`config.mk`:
```
export PLATFORM = ihp-sg13g2
export DESIGN_NAME = traffic_light_sequencer_flat
export DESIGN_NICKNAME = d
export VERILOG_FILES = /design/src/rtl/traffic_light_sequencer_if.sv /design/src/rtl/traffic_light_sequencer.sv /design/src/flat_wrapper.sv
export SDC_FILE = /design/constraint.sdc
export NUM_CORES = 1
export LEC_CHECK = 0
export ABC_AREA = 1
export BUFFER_PORTS_ARGS = -buffer_cell sg13g2_buf_4
export CAP_MARGIN = 0
export CORE_MARGIN = 24
export CORE_UTILIZATION = 30
export CTS_BUF_LIST = sg13g2_buf_8 sg13g2_buf_16
export DETAILED_ROUTE_END_ITERATION = 8
export GPL_TIMING_DRIVEN = 0
export PLACE_DENSITY = 0.51
export SYNTH_ARGS = -nofsm -noshare
export SYNTH_HDL_FRONTEND = slang
export SYNTH_SLANG_ARGS = --single-unit
```
`constraint.sdc`:
```
create_clock -name clk -period 1.7 [get_ports clk]
set_input_delay 0 -clock clk [delete_from_list [all_inputs] [get_ports clk]]
set_output_delay 0 -clock clk [all_outputs]
set_load 0.005 [all_outputs]
```
`src/rtl/traffic_light_sequencer_if.sv`:
```
// Signal bundle between the traffic light sequencer and its environment:
// run enable and demand in, phase code, countdown and strobes out.
interface traffic_light_sequencer_if;
  logic       en;
  logic [3:0] req;
  logic [2:0] Q;
  logic [3:0] remaining;
  logic       tick;
  logic       phase_done;

  modport master (
    output en, req,
    input  Q, remaining, tick, phase_done
  );

  modport slave (
    input  en, req,
    output Q, remaining, tick, phase_done
  );
endinterface

```
`src/rtl/traffic_light_sequencer.sv`:
```
// Four-approach traffic light sequencer: prescaled tick, per-phase countdown,
// gap-out on missing demand and round-robin selection of the next green.
module traffic_light_sequencer #(
  parameter int CLK_DIV   = 100_000_000,
  parameter int GREEN_T   = 8,
  parameter int YELLOW_T  = 3,
  parameter int MIN_GREEN = 3
) (
  input  logic                      clk,
  input  logic                      reset,
  traffic_light_sequencer_if.slave  tl
);

  typedef enum logic {
    GREEN  = 1'b0,
    YELLOW = 1'b1
  } phase_t;

  localparam int PW = (CLK_DIV > 1) ? $clog2(CLK_DIV) : 1;
  localparam logic [PW-1:0] PRE_MAX     = PW'(CLK_DIV - 1);
  localparam logic [3:0]    GREEN_LOAD  = 4'(GREEN_T);
  localparam logic [3:0]    YELLOW_LOAD = 4'(YELLOW_T);
  localparam logic [3:0]    GAP_LIMIT   = 4'(GREEN_T - MIN_GREEN);

  phase_t        phase, phase_next;
  logic [1:0]    dir, dir_next;
  logic [3:0]    remaining_q, remaining_next;
  logic [PW-1:0] prescaler, prescaler_next;
  logic          phase_done_q, phase_done_next;

  logic          tick_now;
  logic [3:0]    dir_onehot;
  logic          other_demand;
  logic          gap_out;
  logic          max_out;
  logic [1:0]    dir_scan;
  logic [1:0]    cand;

  assign tick_now     = tl.en && (prescaler == PRE_MAX);
  assign dir_onehot   = 4'b0001 << dir;
  assign other_demand = |(tl.req & ~dir_onehot);
  assign max_out      = (remaining_q == 4'd1);
  assign gap_out      = ((remaining_q - 4'd1) <= GAP_LIMIT) && !tl.req[dir] && other_demand;

  // Descending scan so the nearest requesting approach (d+1 first) wins.
  always_comb begin
    dir_scan = dir + 2'd1;
    cand     = '0;
    for (int k = 3; k >= 1; k--) begin
      cand = dir + 2'(k);
      if (tl.req[cand]) begin
        dir_scan = cand;
      end
    end
  end

  always_comb begin
    phase_next      = phase;
    dir_next        = dir;
    remaining_next  = remaining_q;
    prescaler_next  = prescaler;
    phase_done_next = 1'b0;

    if (tl.en) begin
      if (prescaler == PRE_MAX) begin
        prescaler_next = '0;
      end else begin
        prescaler_next = prescaler + PW'(1);
      end
    end

    if (tick_now) begin
      case (phase)
        GREEN: begin
          if (max_out || gap_out) begin
            phase_next      = YELLOW;
            remaining_next  = YELLOW_LOAD;
            phase_done_next = 1'b1;
          end else begin
            remaining_next  = remaining_q - 4'd1;
          end
        end
        YELLOW: begin
          if (remaining_q == 4'd1) begin
            phase_next      = GREEN;
            dir_next        = dir_scan;
            remaining_next  = GREEN_LOAD;
            phase_done_next = 1'b1;
          end else begin
            remaining_next  = remaining_q - 4'd1;
          end
        end
        default: begin
          phase_next = GREEN;
        end
      endcase
    end
  end

  always_ff @(posedge clk) begin
    if (reset) begin
      phase        <= GREEN;
      dir          <= 2'd0;
      remaining_q  <= GREEN_LOAD;
      prescaler    <= '0;
      phase_done_q <= 1'b0;
    end else begin
      phase        <= phase_next;
      dir          <= dir_next;
      remaining_q  <= remaining_next;
      prescaler    <= prescaler_next;
      phase_done_q <= phase_done_next;
    end
  end

  assign tl.Q          = {dir, phase == YELLOW};
  assign tl.remaining  = remaining_q;
  assign tl.tick       = tick_now;
  assign tl.phase_done = phase_done_q;

endmodule

```
`src/flat_wrapper.sv`:
```
// flat-port wrapper written by rule: the top's interface ports become plain ports
module traffic_light_sequencer_flat 
#(
  parameter int CLK_DIV   = 100_000_000,
  parameter int GREEN_T   = 8,
  parameter int YELLOW_T  = 3,
  parameter int MIN_GREEN = 3
)
  (clk, reset, tl_en, tl_req, tl_Q, tl_remaining, tl_tick, tl_phase_done);
  traffic_light_sequencer_if tl_i ();
  input  logic clk;
  input  logic reset;
  input wire logic [$bits(tl_i.en)-1:0] tl_en;
  input wire logic [$bits(tl_i.req)-1:0] tl_req;
  output wire logic [$bits(tl_i.Q)-1:0] tl_Q;
  output wire logic [$bits(tl_i.remaining)-1:0] tl_remaining;
  output wire logic [$bits(tl_i.tick)-1:0] tl_tick;
  output wire logic [$bits(tl_i.phase_done)-1:0] tl_phase_done;
  assign tl_i.en = tl_en;
  assign tl_i.req = tl_req;
  assign tl_Q = tl_i.Q;
  assign tl_remaining = tl_i.remaining;
  assign tl_tick = tl_i.tick;
  assign tl_phase_done = tl_i.phase_done;
  traffic_light_sequencer #(.CLK_DIV(CLK_DIV), .GREEN_T(GREEN_T), .YELLOW_T(YELLOW_T), .MIN_GREEN(MIN_GREEN)) u_core (.clk(clk), .reset(reset), .tl(tl_i));
endmodule
```
==> qor.log, run 1 <==
INFO  setup_path     cp.arrival=1.56ns
INFO  timing         max_slew_margin=0.883
INFO  finish         postLayoutCoreUtil=0.389
INFO  drt            drtPass1Iterations=4
INFO  global_routing grt.overflow.total=0
INFO  setup_path     reg2regPathDepth=10
INFO  pwr            power_density_normalized_to_cell_area=424nW/um^2
INFO  pwr            max-vdd-ir-drop=3.25mV
INFO  pwr            static-leakage-power=428nW
INFO  global_routing pin_count_of_the_biggest_net_entering_global_routing=9
INFO  timing         worst_slew_pin_slew=0.293ns
INFO  cts            cts_max_level=3
INFO  cts            tritoncts=done
INFO  timing         max_freq=662MHz
INFO  timing         worst_hold_slack=0.0415ns
INFO  logic_synthesis synth_top_cell_area_share=0.493
INFO  setup_path     worst_r2r_startpoint=u_core.prescaler[1]
INFO  setup_path     worstSetupEndpoint=u_core.prescaler[19]
INFO  finish         syn_to_final_growth=22.6%
INFO  global_routing first_global_vias=1650
INFO  logic_synthesis netlist.top_cell.by_area=dfrbpq_1
INFO  placed_design  placement.cell_area=3960um^2
INFO  setup_path     crit_required=1.75ns
INFO  die            die_area=24200um^2
INFO  job            cap_viol_max_count=0
INFO  setup_path     worstPathMaxFanout=4
INFO  die            placeableCoreArea=11000um^2
INFO  timing         min_period_over_period=0.889
INFO  finish         nets=328
INFO  placed_design  place_hpwl=4470um
INFO  placed_design  dp_cells=304
INFO  global_routing antenna_found_initial=0
INFO  logic_synthesis ys.flop_type=dfrbpq_1
INFO  timing         setup_tns=0ns
INFO  logic_synthesis post_synth_main_area_contributors=dfrbpq_1 (49%), nand2_1 (9.4%), nor2_1 (8.3%), nor3_1 (5.2%), o21ai_1 (5.0%)
INFO  timing         number_of_max_fanout_violations_in_the_final_report=0
INFO  logic_synthesis syn-mean-instance-area=13.7um^2
INFO  worst_hold_path holdCritPathClass=input pin to flop
INFO  die            num_rows=27
INFO  cts            clock_latency_of_the_later_clocked_register_in_the_worst_skew_pair=0.17ns
INFO  logic_synthesis syn-instance-count=253
INFO  drt            wl_per_cell=17.7um
INFO  finish         layout-drive-gt1-share=0.0988
INFO  timing         finalSetupViolCount=0
INFO  setup_path     timing.critical_path.from_type=flop
INFO  setup_path     regToRegSetupSlack=0.19ns
INFO  setup_path     critPathLaunch=u_core.prescaler[1]
INFO  die            pin_count=16
INFO  finish         post-route-cell-area=4260um^2
INFO  die            die_w=156um
INFO  finish         final.fill_count=734
INFO  global_routing grt_first_pass_wirelength=9220um
INFO  global_routing grt.total_usage=0.0344
INFO  placed_design  gp_congestion=0.465
INFO  logic_synthesis yosysWarnings=1
INFO  setup_path     crit-reg2reg-capture=u_core.prescaler[19]
INFO  drt            drc=0
INFO  timing         report.final.slew_viol_count=0
INFO  drt            avgViaCountPerCell=5.23
INFO  pwr            totalPowerFinal=1.81mW
INFO  logic_synthesis seq_area_frac_synth=0.493
INFO  logic_synthesis synth_cell_types=20
INFO  cts            tritoncts_num_sinks=35
INFO  logic_synthesis mappedNetlistArea=3480um^2
INFO  die            die-height=156um
INFO  placed_design  numPortBuffers=15
INFO  cts            clk_root_buffer_cell=buf_8
INFO  logic_synthesis yosys_register_bits=35
INFO  cts            cts_inserted_buffers=9
INFO  drt            detail_route.wirelength=5730um
INFO  drt            drt.antenna.violating_nets=0
INFO  die            floorplan.initialDensity=0.317
INFO  cts            clkTransAtPathRegs=0.03ns
INFO  finish         antenna-diode-count=0
INFO  timing         finalCriticalPeriod=1.51ns
INFO  timing         hold_fails_final_rpt=0
INFO  drt            dr_total_vias=1696
INFO  setup_path     worstSetupPathType=flop to flop
INFO  setup_path     critical_path.endpoint_type=flop
INFO  placed_design  preCtsSetupSlack=0.0288ns
INFO  cts            cts-root-to-sink-buffers=2
INFO  timing         clock-skew-final=0.00239ns
INFO  die            floorplan.tapcells=0
INFO  finish         layout.cells.non_filler=324
INFO  drt            drt-initial-drc-count=80
INFO  status         outcome=finished, final reports clean
INFO  timing         final_critical_path_setup_slack=0.189ns
-- flip-flops by register name (all words and copies together), names as in the netlist --
register,flops
u_core.phase,1
u_core.prescaler,27
u_core.tl.remaining,4
u_core.tl.phase_done,1
u_core.dir,2
-- cells by family (layout without fill, tap and decap cells) --
family,Yosys count,count (layout),share of synthesized area
AO/OA/AOI/OAI,29,29,0.0756
XOR/XNOR,4,4,0.0167
buffers and inverters,35,72,0.0569
flip-flops,35,35,0.493
other,1,35,0.00209
AND/OR/NAND/NOR,149,149,0.356
-- layout by cell type, fill, tap and decap left out, drive strengths merged --
master	netlist	final
nand2	45	45
nor2	42	42
inv	31	36
dfrbpq	35	35
tiehi	1	35
buf	4	35
nor3	22	22
o21ai	19	19
nand3	15	15
a21oi	10	10
nor2b	8	8
nand2b	6	6
nand4	4	4
xnor2	4	4
nor4	4	4
and2	2	2
nand3b	1	1
dlygate4sd3	0	1
-- power breakdown --
group / internal (mW) / switching [mW]
combinational: 0.0174 / 0.0327
sequential: 1.12 / 0.00238
clock: 0.397 / 0.241
total: 1.53 / 0.276
-- cell usage after synthesis (all sizes together), types with 4 or more instances --
| cell | number |
|---|---|
| buf | 4 |
| nand2 | 45 |
| nor2b | 8 |
| nor4 | 4 |
| inv | 31 |
| nor3 | 22 |
| xnor2 | 4 |
| nand2b | 6 |
| dfrbpq | 35 |
| a21oi | 10 |
| o21ai | 19 |
| nor2 | 42 |
| nand4 | 4 |
| nand3 | 15 |
-- final cells by class --
class                           instances  area, um^2  area share
Tie cell                               35         254      0.0596
Clock buffer                            9         212      0.0498
Clock inverter                          5        27.2     0.00638
Sequential cell                        35        1710       0.402
Timing Repair Buffer                   23         292      0.0685
Multi-Input combinational cell        182        1570       0.367
Inverter                               31         169      0.0396
Buffer                                  4        29.0     0.00681
-- repair_timing --
| action | in CTS | in global routing |
|---|---|---|
| hold buffers | 1 | 0 |
| resized for setup | 0 | 2 |
| endpoints found under the setup margin | 0 | 11 |
| setup buffers | 0 | 5 |
| endpoints found under the hold margin | 1 | 0 |
-- worst min-delay path by stage --
| stage | startpoint | end | cells after the start |
|---|---|---|---|
| 2_1_floorplan | reset | u_core.prescaler[0] | 1 |
| 3_3_place_gp | reset | u_core.prescaler[0] | 2 |
| 3_5_place_dp | reset | u_core.prescaler[0] | 2 |
| 4_1_cts | tl_en | u_core.prescaler[0] | 3 |
| 5_1_grt | tl_en | u_core.prescaler[0] | 3 |
| 6_report | tl_en | u_core.prescaler[0] | 3 |
-- worst max-delay path, stage by stage, from the launching register on --
cell	delay (ns)
dfrbpq_1	0.21
nand3_1	0.15
nor2_2	0.13
nand3_1	0.18
nor3_2	0.15
nand3_1	0.12
buf_4	0.11
nor3_2	0.10
nand2_1	0.09
nand2_1	0.05
nor2b_2	0.09
-- per-layer routing --
metal,vias to the layer above,GRT usage,routed length [um]
Metal3,24,0.0587,2600
Metal2,721,0.0812,3060
Metal4,0,0,68
Metal5,-,0,0
Metal1,951,-,-
No activity file was read; power rests on OpenSTA's default activity.
==> run 2, diff against run 1 <==
--- a/config.mk
+++ b/config.mk
@@ -6,7 +6,7 @@
 export NUM_CORES = 1
 export LEC_CHECK = 0
 export ABC_AREA = 1
-export BUFFER_PORTS_ARGS = -buffer_cell sg13g2_buf_4
+export BUFFER_PORTS_ARGS = -buffer_cell sg13g2_buf_2
 export CAP_MARGIN = 0
 export CORE_MARGIN = 24
 export CORE_UTILIZATION = 30
==> qor.log, run 2 (synthesis gave the netlist of run 1 again) <==
INFO  setup_path     crit-reg2reg-capture=u_core.prescaler[15]
INFO  global_routing grt.total_usage=0.0369
INFO  cts            clkTransAtPathRegs=0.03ns
INFO  placed_design  place_hpwl=4520um
INFO  die            die-height=156um
INFO  finish         syn_to_final_growth=19.6%
INFO  timing         max_freq=673MHz
INFO  die            num_rows=27
INFO  timing         finalCriticalPeriod=1.49ns
INFO  cts            clk_root_buffer_cell=buf_8
INFO  setup_path     timing.critical_path.buf_inv=1
INFO  die            die_w=156um
INFO  drt            drt.antenna.violating_nets=0
INFO  drt            wl_per_cell=18.1um
INFO  job            cap_viol_max_count=0
INFO  setup_path     cp_slowest_stage_delay=0.26ns
INFO  die            die_area=24200um^2
INFO  setup_path     worstPathMaxFanout=7
INFO  drt            detail_route.wirelength=5840um
INFO  setup_path     reg2regPathDepth=7
INFO  finish         layout_commonest_cell=nand2_1
INFO  timing         clock-skew-final=0.00178ns
INFO  setup_path     critPathLaunch=u_core.prescaler[14]
INFO  setup_path     crit_required=1.75ns
INFO  setup_path     critical_path.endpoint_type=flop
INFO  global_routing grt.overflow.total=0
INFO  finish         final.fill_count=749
INFO  die            floorplan.tapcells=0
INFO  setup_path     path_cells=nand2_1 > nor3_1 > nand2_1 > nor2_1 > nor2_1 > inv_1 > nor3_1
INFO  setup_path     critical_path.slowest_cell=nor2_1
INFO  global_routing grt_first_pass_wirelength=9810um
INFO  timing         min_period_over_period=0.875
INFO  setup_path     cp.depth=7
INFO  setup_path     worstSetupEndpoint=u_core.prescaler[15]
INFO  status         outcome=finished, final reports clean
INFO  cts            cts_inserted_buffers=9
INFO  global_routing first_global_vias=1743
INFO  timing         rsz0062_at_grt=no
INFO  finish         layout-drive-gt1-share=0.0929
INFO  pwr            max-vdd-ir-drop=3.31mV
INFO  global_routing grt.metal4_usage=0
INFO  timing         worst_slew_pin_slew=0.315ns
INFO  die            pin_count=16
INFO  setup_path     worstSetupPathType=flop to flop
INFO  finish         top_library_cells_by_usage_in_the_layout_fill_and_taps_aside=nand2_1 (45), nor2_1 (40), inv_1 (36)
INFO  timing         worst_hold_slack=0.0113ns
INFO  cts            cts-root-to-sink-buffers=2
INFO  global_routing groute.layer.metal2.usage=0.0915
INFO  setup_path     regToRegSetupSlack=0.21ns
INFO  cts            cts-hold-fix-buffers=0
INFO  finish         number_of_flip_flops_in_the_largest_register=27
INFO  cts            tritoncts=done
INFO  global_routing globalRoutemetal3Util=0.0596
INFO  timing         max_slew_margin=0.874
INFO  timing         finalSetupViolCount=0
INFO  timing         number_of_max_fanout_violations_in_the_final_report=0
INFO  setup_path     timing.critical_path.from_type=flop
INFO  cts            tritoncts_num_sinks=35
INFO  drt            dr_total_vias=1670
INFO  cts            clock_latency_of_the_later_clocked_register_in_the_worst_skew_pair=0.17ns
INFO  finish         regMostFlops=u_core.prescaler
INFO  setup_path     worst_r2r_startpoint=u_core.prescaler[14]
INFO  die            placeableCoreArea=11000um^2
INFO  drt            avgViaCountPerCell=5.17
INFO  drt            drtPass1Iterations=4
INFO  placed_design  placement.cell_area=3880um^2
INFO  placed_design  numPortBuffers=15
INFO  pwr            power_density_normalized_to_cell_area=433nW/um^2
INFO  pwr            static-leakage-power=429nW
INFO  global_routing antenna_found_initial=0
INFO  timing         report.final.slew_viol_count=0
INFO  finish         antenna-diode-count=0
INFO  worst_hold_path holdCritPathClass=input pin to flop
INFO  finish         nets=327
INFO  global_routing pin_count_of_the_biggest_net_entering_global_routing=9
INFO  setup_path     cpLargestDelayFamily=simple AND/OR/NAND/NOR gates
INFO  placed_design  gp_congestion=0.466
INFO  die            floorplan.initialDensity=0.317
INFO  cts            cts_max_level=3
INFO  timing         setup_tns=0ns
INFO  setup_path     cp.arrival=1.54ns
INFO  timing         hold_fails_final_rpt=0
INFO  finish         post-route-cell-area=4160um^2
INFO  drt            drc=0
INFO  global_routing gr-max-usage-layer=Metal2
INFO  drt            drt-initial-drc-count=65
run 2: cell types whose count changed in the layout (fill, tap and decap cells not counted), sizes merged:
cell and delta:
dlygate4sd3 -1
run 2: worst min-delay path by stage:
stage	from	slack, ns	to	depth (start not counted)
after floorplan	reset	0.06	u_core.prescaler[0]	1
after CTS	reset	0.003	u_core.prescaler[0]	2
after detailed placement	reset	0.19	u_core.prescaler[0]	2
after global routing	reset	0.004	u_core.prescaler[0]	2
final	reset	0.01	u_core.prescaler[0]	2
after global placement	reset	0.19	u_core.prescaler[0]	2
run 2: timing repair:
| item | 4_1_cts | 5_1_grt |
|---|---|---|
| endpoints found under the hold margin | 0 | 0 |
| gates resized for setup | 0 | 0 |
| endpoints found under the setup margin | 0 | 7 |
| setup buffers | 0 | 5 |
run 2: stage by stage:
stage	setup WS, ns	util	total power [mW]	std cells
2_1_floorplan	0.322	-	1.16	287
3_3_place_gp	0.0304	0.352	1.17	302
3_5_place_dp	0.0172	0.353	1.17	304
4_1_cts	0.00139	0.375	1.82	318
5_1_grt	0.00699	0.379	1.87	323
6_report	0.213	0.379	1.80	323
run 2: layer usage:
layer | wire [um] | vias to the layer above
Metal1 | - | 950
Metal2 | 3210 | 715
Metal3 | 2580 | 5
Metal4 | 44 | 0
Metal5 | 0 | -
run 2: worst reg2reg max path: stages (launching register included):
cell and delay (ns):
dfrbpq_1 0.20, nand2_1 0.14, nor3_1 0.17, nand2_1 0.14, nor2_1 0.26, nor2_1 0.20
inv_1 0.17, nor3_1 0.08
run 2: layout make-up:
class                   instances  area, um^2  share of cell area
plain buffers                   4        29.0             0.00698
clock buffers                   9         212              0.0510
clock inverters                 5        27.2             0.00654
inverters                      31         169              0.0406
multi-input cells             182        1560               0.375
flip-flops and latches         35        1710               0.412
tie cells                      35         254              0.0611
repair buffers                 22         194              0.0467
run 2: where the power goes:
group          switching (mW)  total [mW]  internal [mW]
clock                   0.240       0.637          0.397
sequential            0.00243        1.12           1.12
combinational          0.0325      0.0456         0.0131
total                   0.275        1.80           1.53
==> run 3, diff against run 2 <==
==> constraint.sdc (replaced) <==
create_clock -name clk -period 1.9 [get_ports clk]
set_input_delay 0 -clock clk [delete_from_list [all_inputs] [get_ports clk]]
set_output_delay 0 -clock clk [all_outputs]
set_load 0.005 [all_outputs]
==> qor.log, run 3 (synthesis gave the netlist of run 1 again) <==
INFO  cts            cts_max_level=3
INFO  finish         top_library_cells_by_usage_in_the_layout_fill_and_taps_aside=nand2_1 (45), nor2_1 (40), inv_1 (36)
INFO  die            num_rows=27
INFO  setup_path     crit_required=1.95ns
INFO  setup_path     timing.critical_path.buf_inv=1
INFO  die            floorplan.tapcells=0
INFO  die            die-height=156um
INFO  global_routing first_global_vias=1743
INFO  timing         final_critical_path_setup_slack=0.301ns
INFO  drt            drt.antenna.violating_nets=0
INFO  timing         worst_slew_pin_slew=0.313ns
INFO  die            placeableCoreArea=11000um^2
INFO  timing         clock-skew-final=0.00189ns
INFO  cts            tritoncts_num_sinks=35
INFO  timing         report.final.slew_viol_count=0
INFO  finish         layout-drive-gt1-share=0.0940
INFO  timing         rsz0062_at_grt=no
INFO  global_routing grt.total_usage=0.0369
INFO  setup_path     cpLargestDelayFamily=simple AND/OR/NAND/NOR gates
INFO  finish         antenna-diode-count=0
INFO  setup_path     cpMostUsedCell=nand3_1
INFO  setup_path     critical_path.endpoint_type=flop
INFO  die            floorplan.initialDensity=0.317
INFO  finish         layout.area.seq=1710um^2
INFO  die            die_w=156um
INFO  finish         nets=323
INFO  status         outcome=finished, final reports clean
INFO  setup_path     worst_r2r_startpoint=u_core.prescaler[0]
INFO  drt            detail_route.wirelength=5790um
INFO  cts            cts-root-to-sink-buffers=2
INFO  placed_design  place_hpwl=4520um
INFO  drt            dr_total_vias=1656
INFO  finish         multi_input_comb_area=1560um^2
INFO  placed_design  numPortBuffers=15
INFO  setup_path     cp_slowest_stage_delay=0.22ns
INFO  cts            cts_inserted_buffers=9
INFO  global_routing antenna_found_initial=0
INFO  finish         layout_commonest_cell=nand2_1
INFO  pwr            static-leakage-power=431nW
INFO  timing         hold_fails_final_rpt=0
INFO  setup_path     crit-reg2reg-capture=u_core.prescaler[19]
INFO  cts            clkTransAtPathRegs=0.03ns
INFO  timing         finalCriticalPeriod=1.60ns
INFO  global_routing pin_count_of_the_biggest_net_entering_global_routing=9
INFO  finish         number_of_flip_flops_in_the_largest_register=27
INFO  drt            drtPass1Iterations=4
INFO  worst_hold_path hold-path-cell-count=2
INFO  setup_path     reg2regPathDepth=10
INFO  cts            clock_latency_of_the_later_clocked_register_in_the_worst_skew_pair=0.17ns
INFO  cts            cts_repair_resize_count=0
INFO  worst_hold_path min_from=reset
INFO  die            pin_count=16
INFO  setup_path     critical_path.slowest_cell=dfrbpq_1
INFO  finish         syn_to_final_growth=18.7%
INFO  setup_path     regToRegSetupSlack=0.30ns
INFO  setup_path     timing.critical_path.from_type=flop
INFO  cts            clk_root_buffer_cell=buf_8
INFO  cts            tritoncts=done
INFO  setup_path     cp.arrival=1.65ns
INFO  timing         max_slew_margin=0.875
INFO  timing         min_period_over_period=0.841
INFO  setup_path     path_cells=nand3_1 > nor2_2 > nand3_1 > nor3_2 > nand3_1 > buf_4 > nor3_2 > nand2_1 > nand2_1 > nor2b_2
INFO  placed_design  dp_cells=304
INFO  finish         final.fill_count=748
INFO  pwr            totalPowerFinal=1.61mW
INFO  timing         finalSetupViolCount=0
INFO  die            die_area=24200um^2
INFO  finish         post-route-cell-area=4130um^2
INFO  finish         layout.cells.non_filler=319
INFO  setup_path     worstPathMaxFanout=5
INFO  placed_design  placement.cell_area=3880um^2
INFO  global_routing grt_first_pass_wirelength=9810um
INFO  drt            drt-initial-drc-count=64
INFO  pwr            power_density_normalized_to_cell_area=390nW/um^2
INFO  drt            wl_per_cell=18.1um
INFO  timing         setup_tns=0ns
INFO  job            cap_viol_max_count=0
INFO  pwr            max-vdd-ir-drop=2.96mV
INFO  worst_hold_path min_to=u_core.prescaler[0]
INFO  finish         regMostFlops=u_core.prescaler
INFO  placed_design  gp_congestion=0.466
INFO  timing         number_of_max_fanout_violations_in_the_final_report=0
INFO  global_routing grt.overflow.total=0
INFO  timing         max_freq=626MHz
INFO  placed_design  preCtsSetupSlack=0.217ns
INFO  drt            drc=0
INFO  worst_hold_path holdCritPathClass=input pin to flop
INFO  drt            avgViaCountPerCell=5.19
INFO  setup_path     worstSetupPathType=flop to flop
run 3: cell types whose count changed in the layout (fill, tap and decap cells not counted), sizes merged:
cell / change
buf: -4
run 3: worst max-delay path by stage:
stage	endpoint	startpoint	cells after the start
finish	u_core.prescaler[19]	u_core.prescaler[0]	10
floorplan	u_core.prescaler[19]	u_core.prescaler[0]	9
CTS	u_core.prescaler[19]	u_core.prescaler[0]	9
detailed placement	u_core.prescaler[19]	u_core.prescaler[0]	9
global route	u_core.prescaler[19]	u_core.prescaler[0]	10
global placement	u_core.prescaler[19]	u_core.prescaler[0]	9
run 3: power breakdown:
part	total, mW	internal, mW	switching (mW)
Sequential	1.00	0.999	0.00218
Clock	0.570	0.355	0.214
Combinational	0.0406	0.0116	0.0289
run 3: worst register-to-register path: cells and delay by family, from the launching register on:
family,cells,stage delay (ns)
buffers and inverters,1,0.10
DFF,1,0.22
and+or+nand+nor,9,1.17
run 3: stage by stage:
step | utilization | hold WS (ns)
global placement | 0.352 | 0.187
finish | 0.376 | 0.0116
floorplan | - | 0.0587
global route | 0.376 | 0.00450
detailed placement | 0.353 | 0.186
CTS | 0.375 | 0.00313
run 3: layout make-up:
class | instances | share of cell area
buffer | 4 | 0.00703
clock buffer | 9 | 0.0514
clock inverter | 5 | 0.00659
inverter | 31 | 0.0409
multi-input combinational | 182 | 0.377
sequential | 35 | 0.415
tie | 35 | 0.0615
timing repair buffer | 18 | 0.0400
run 3: timing repair:
item | 4_1_cts | 5_1_grt
setup endpoints to repair | 0 | 1
setup buffers | 0 | 1
endpoints found under the hold margin | 0 | 0
hold buffers | 0 | 0
run 3: metal layers:
metal   up-vias  GRT usage  routed length (um)
Metal1      943          -                   -
Metal2      709     0.0915                3160
Metal3        4     0.0596                2580
Metal4        0          0                  48
Metal5        -          0                   0
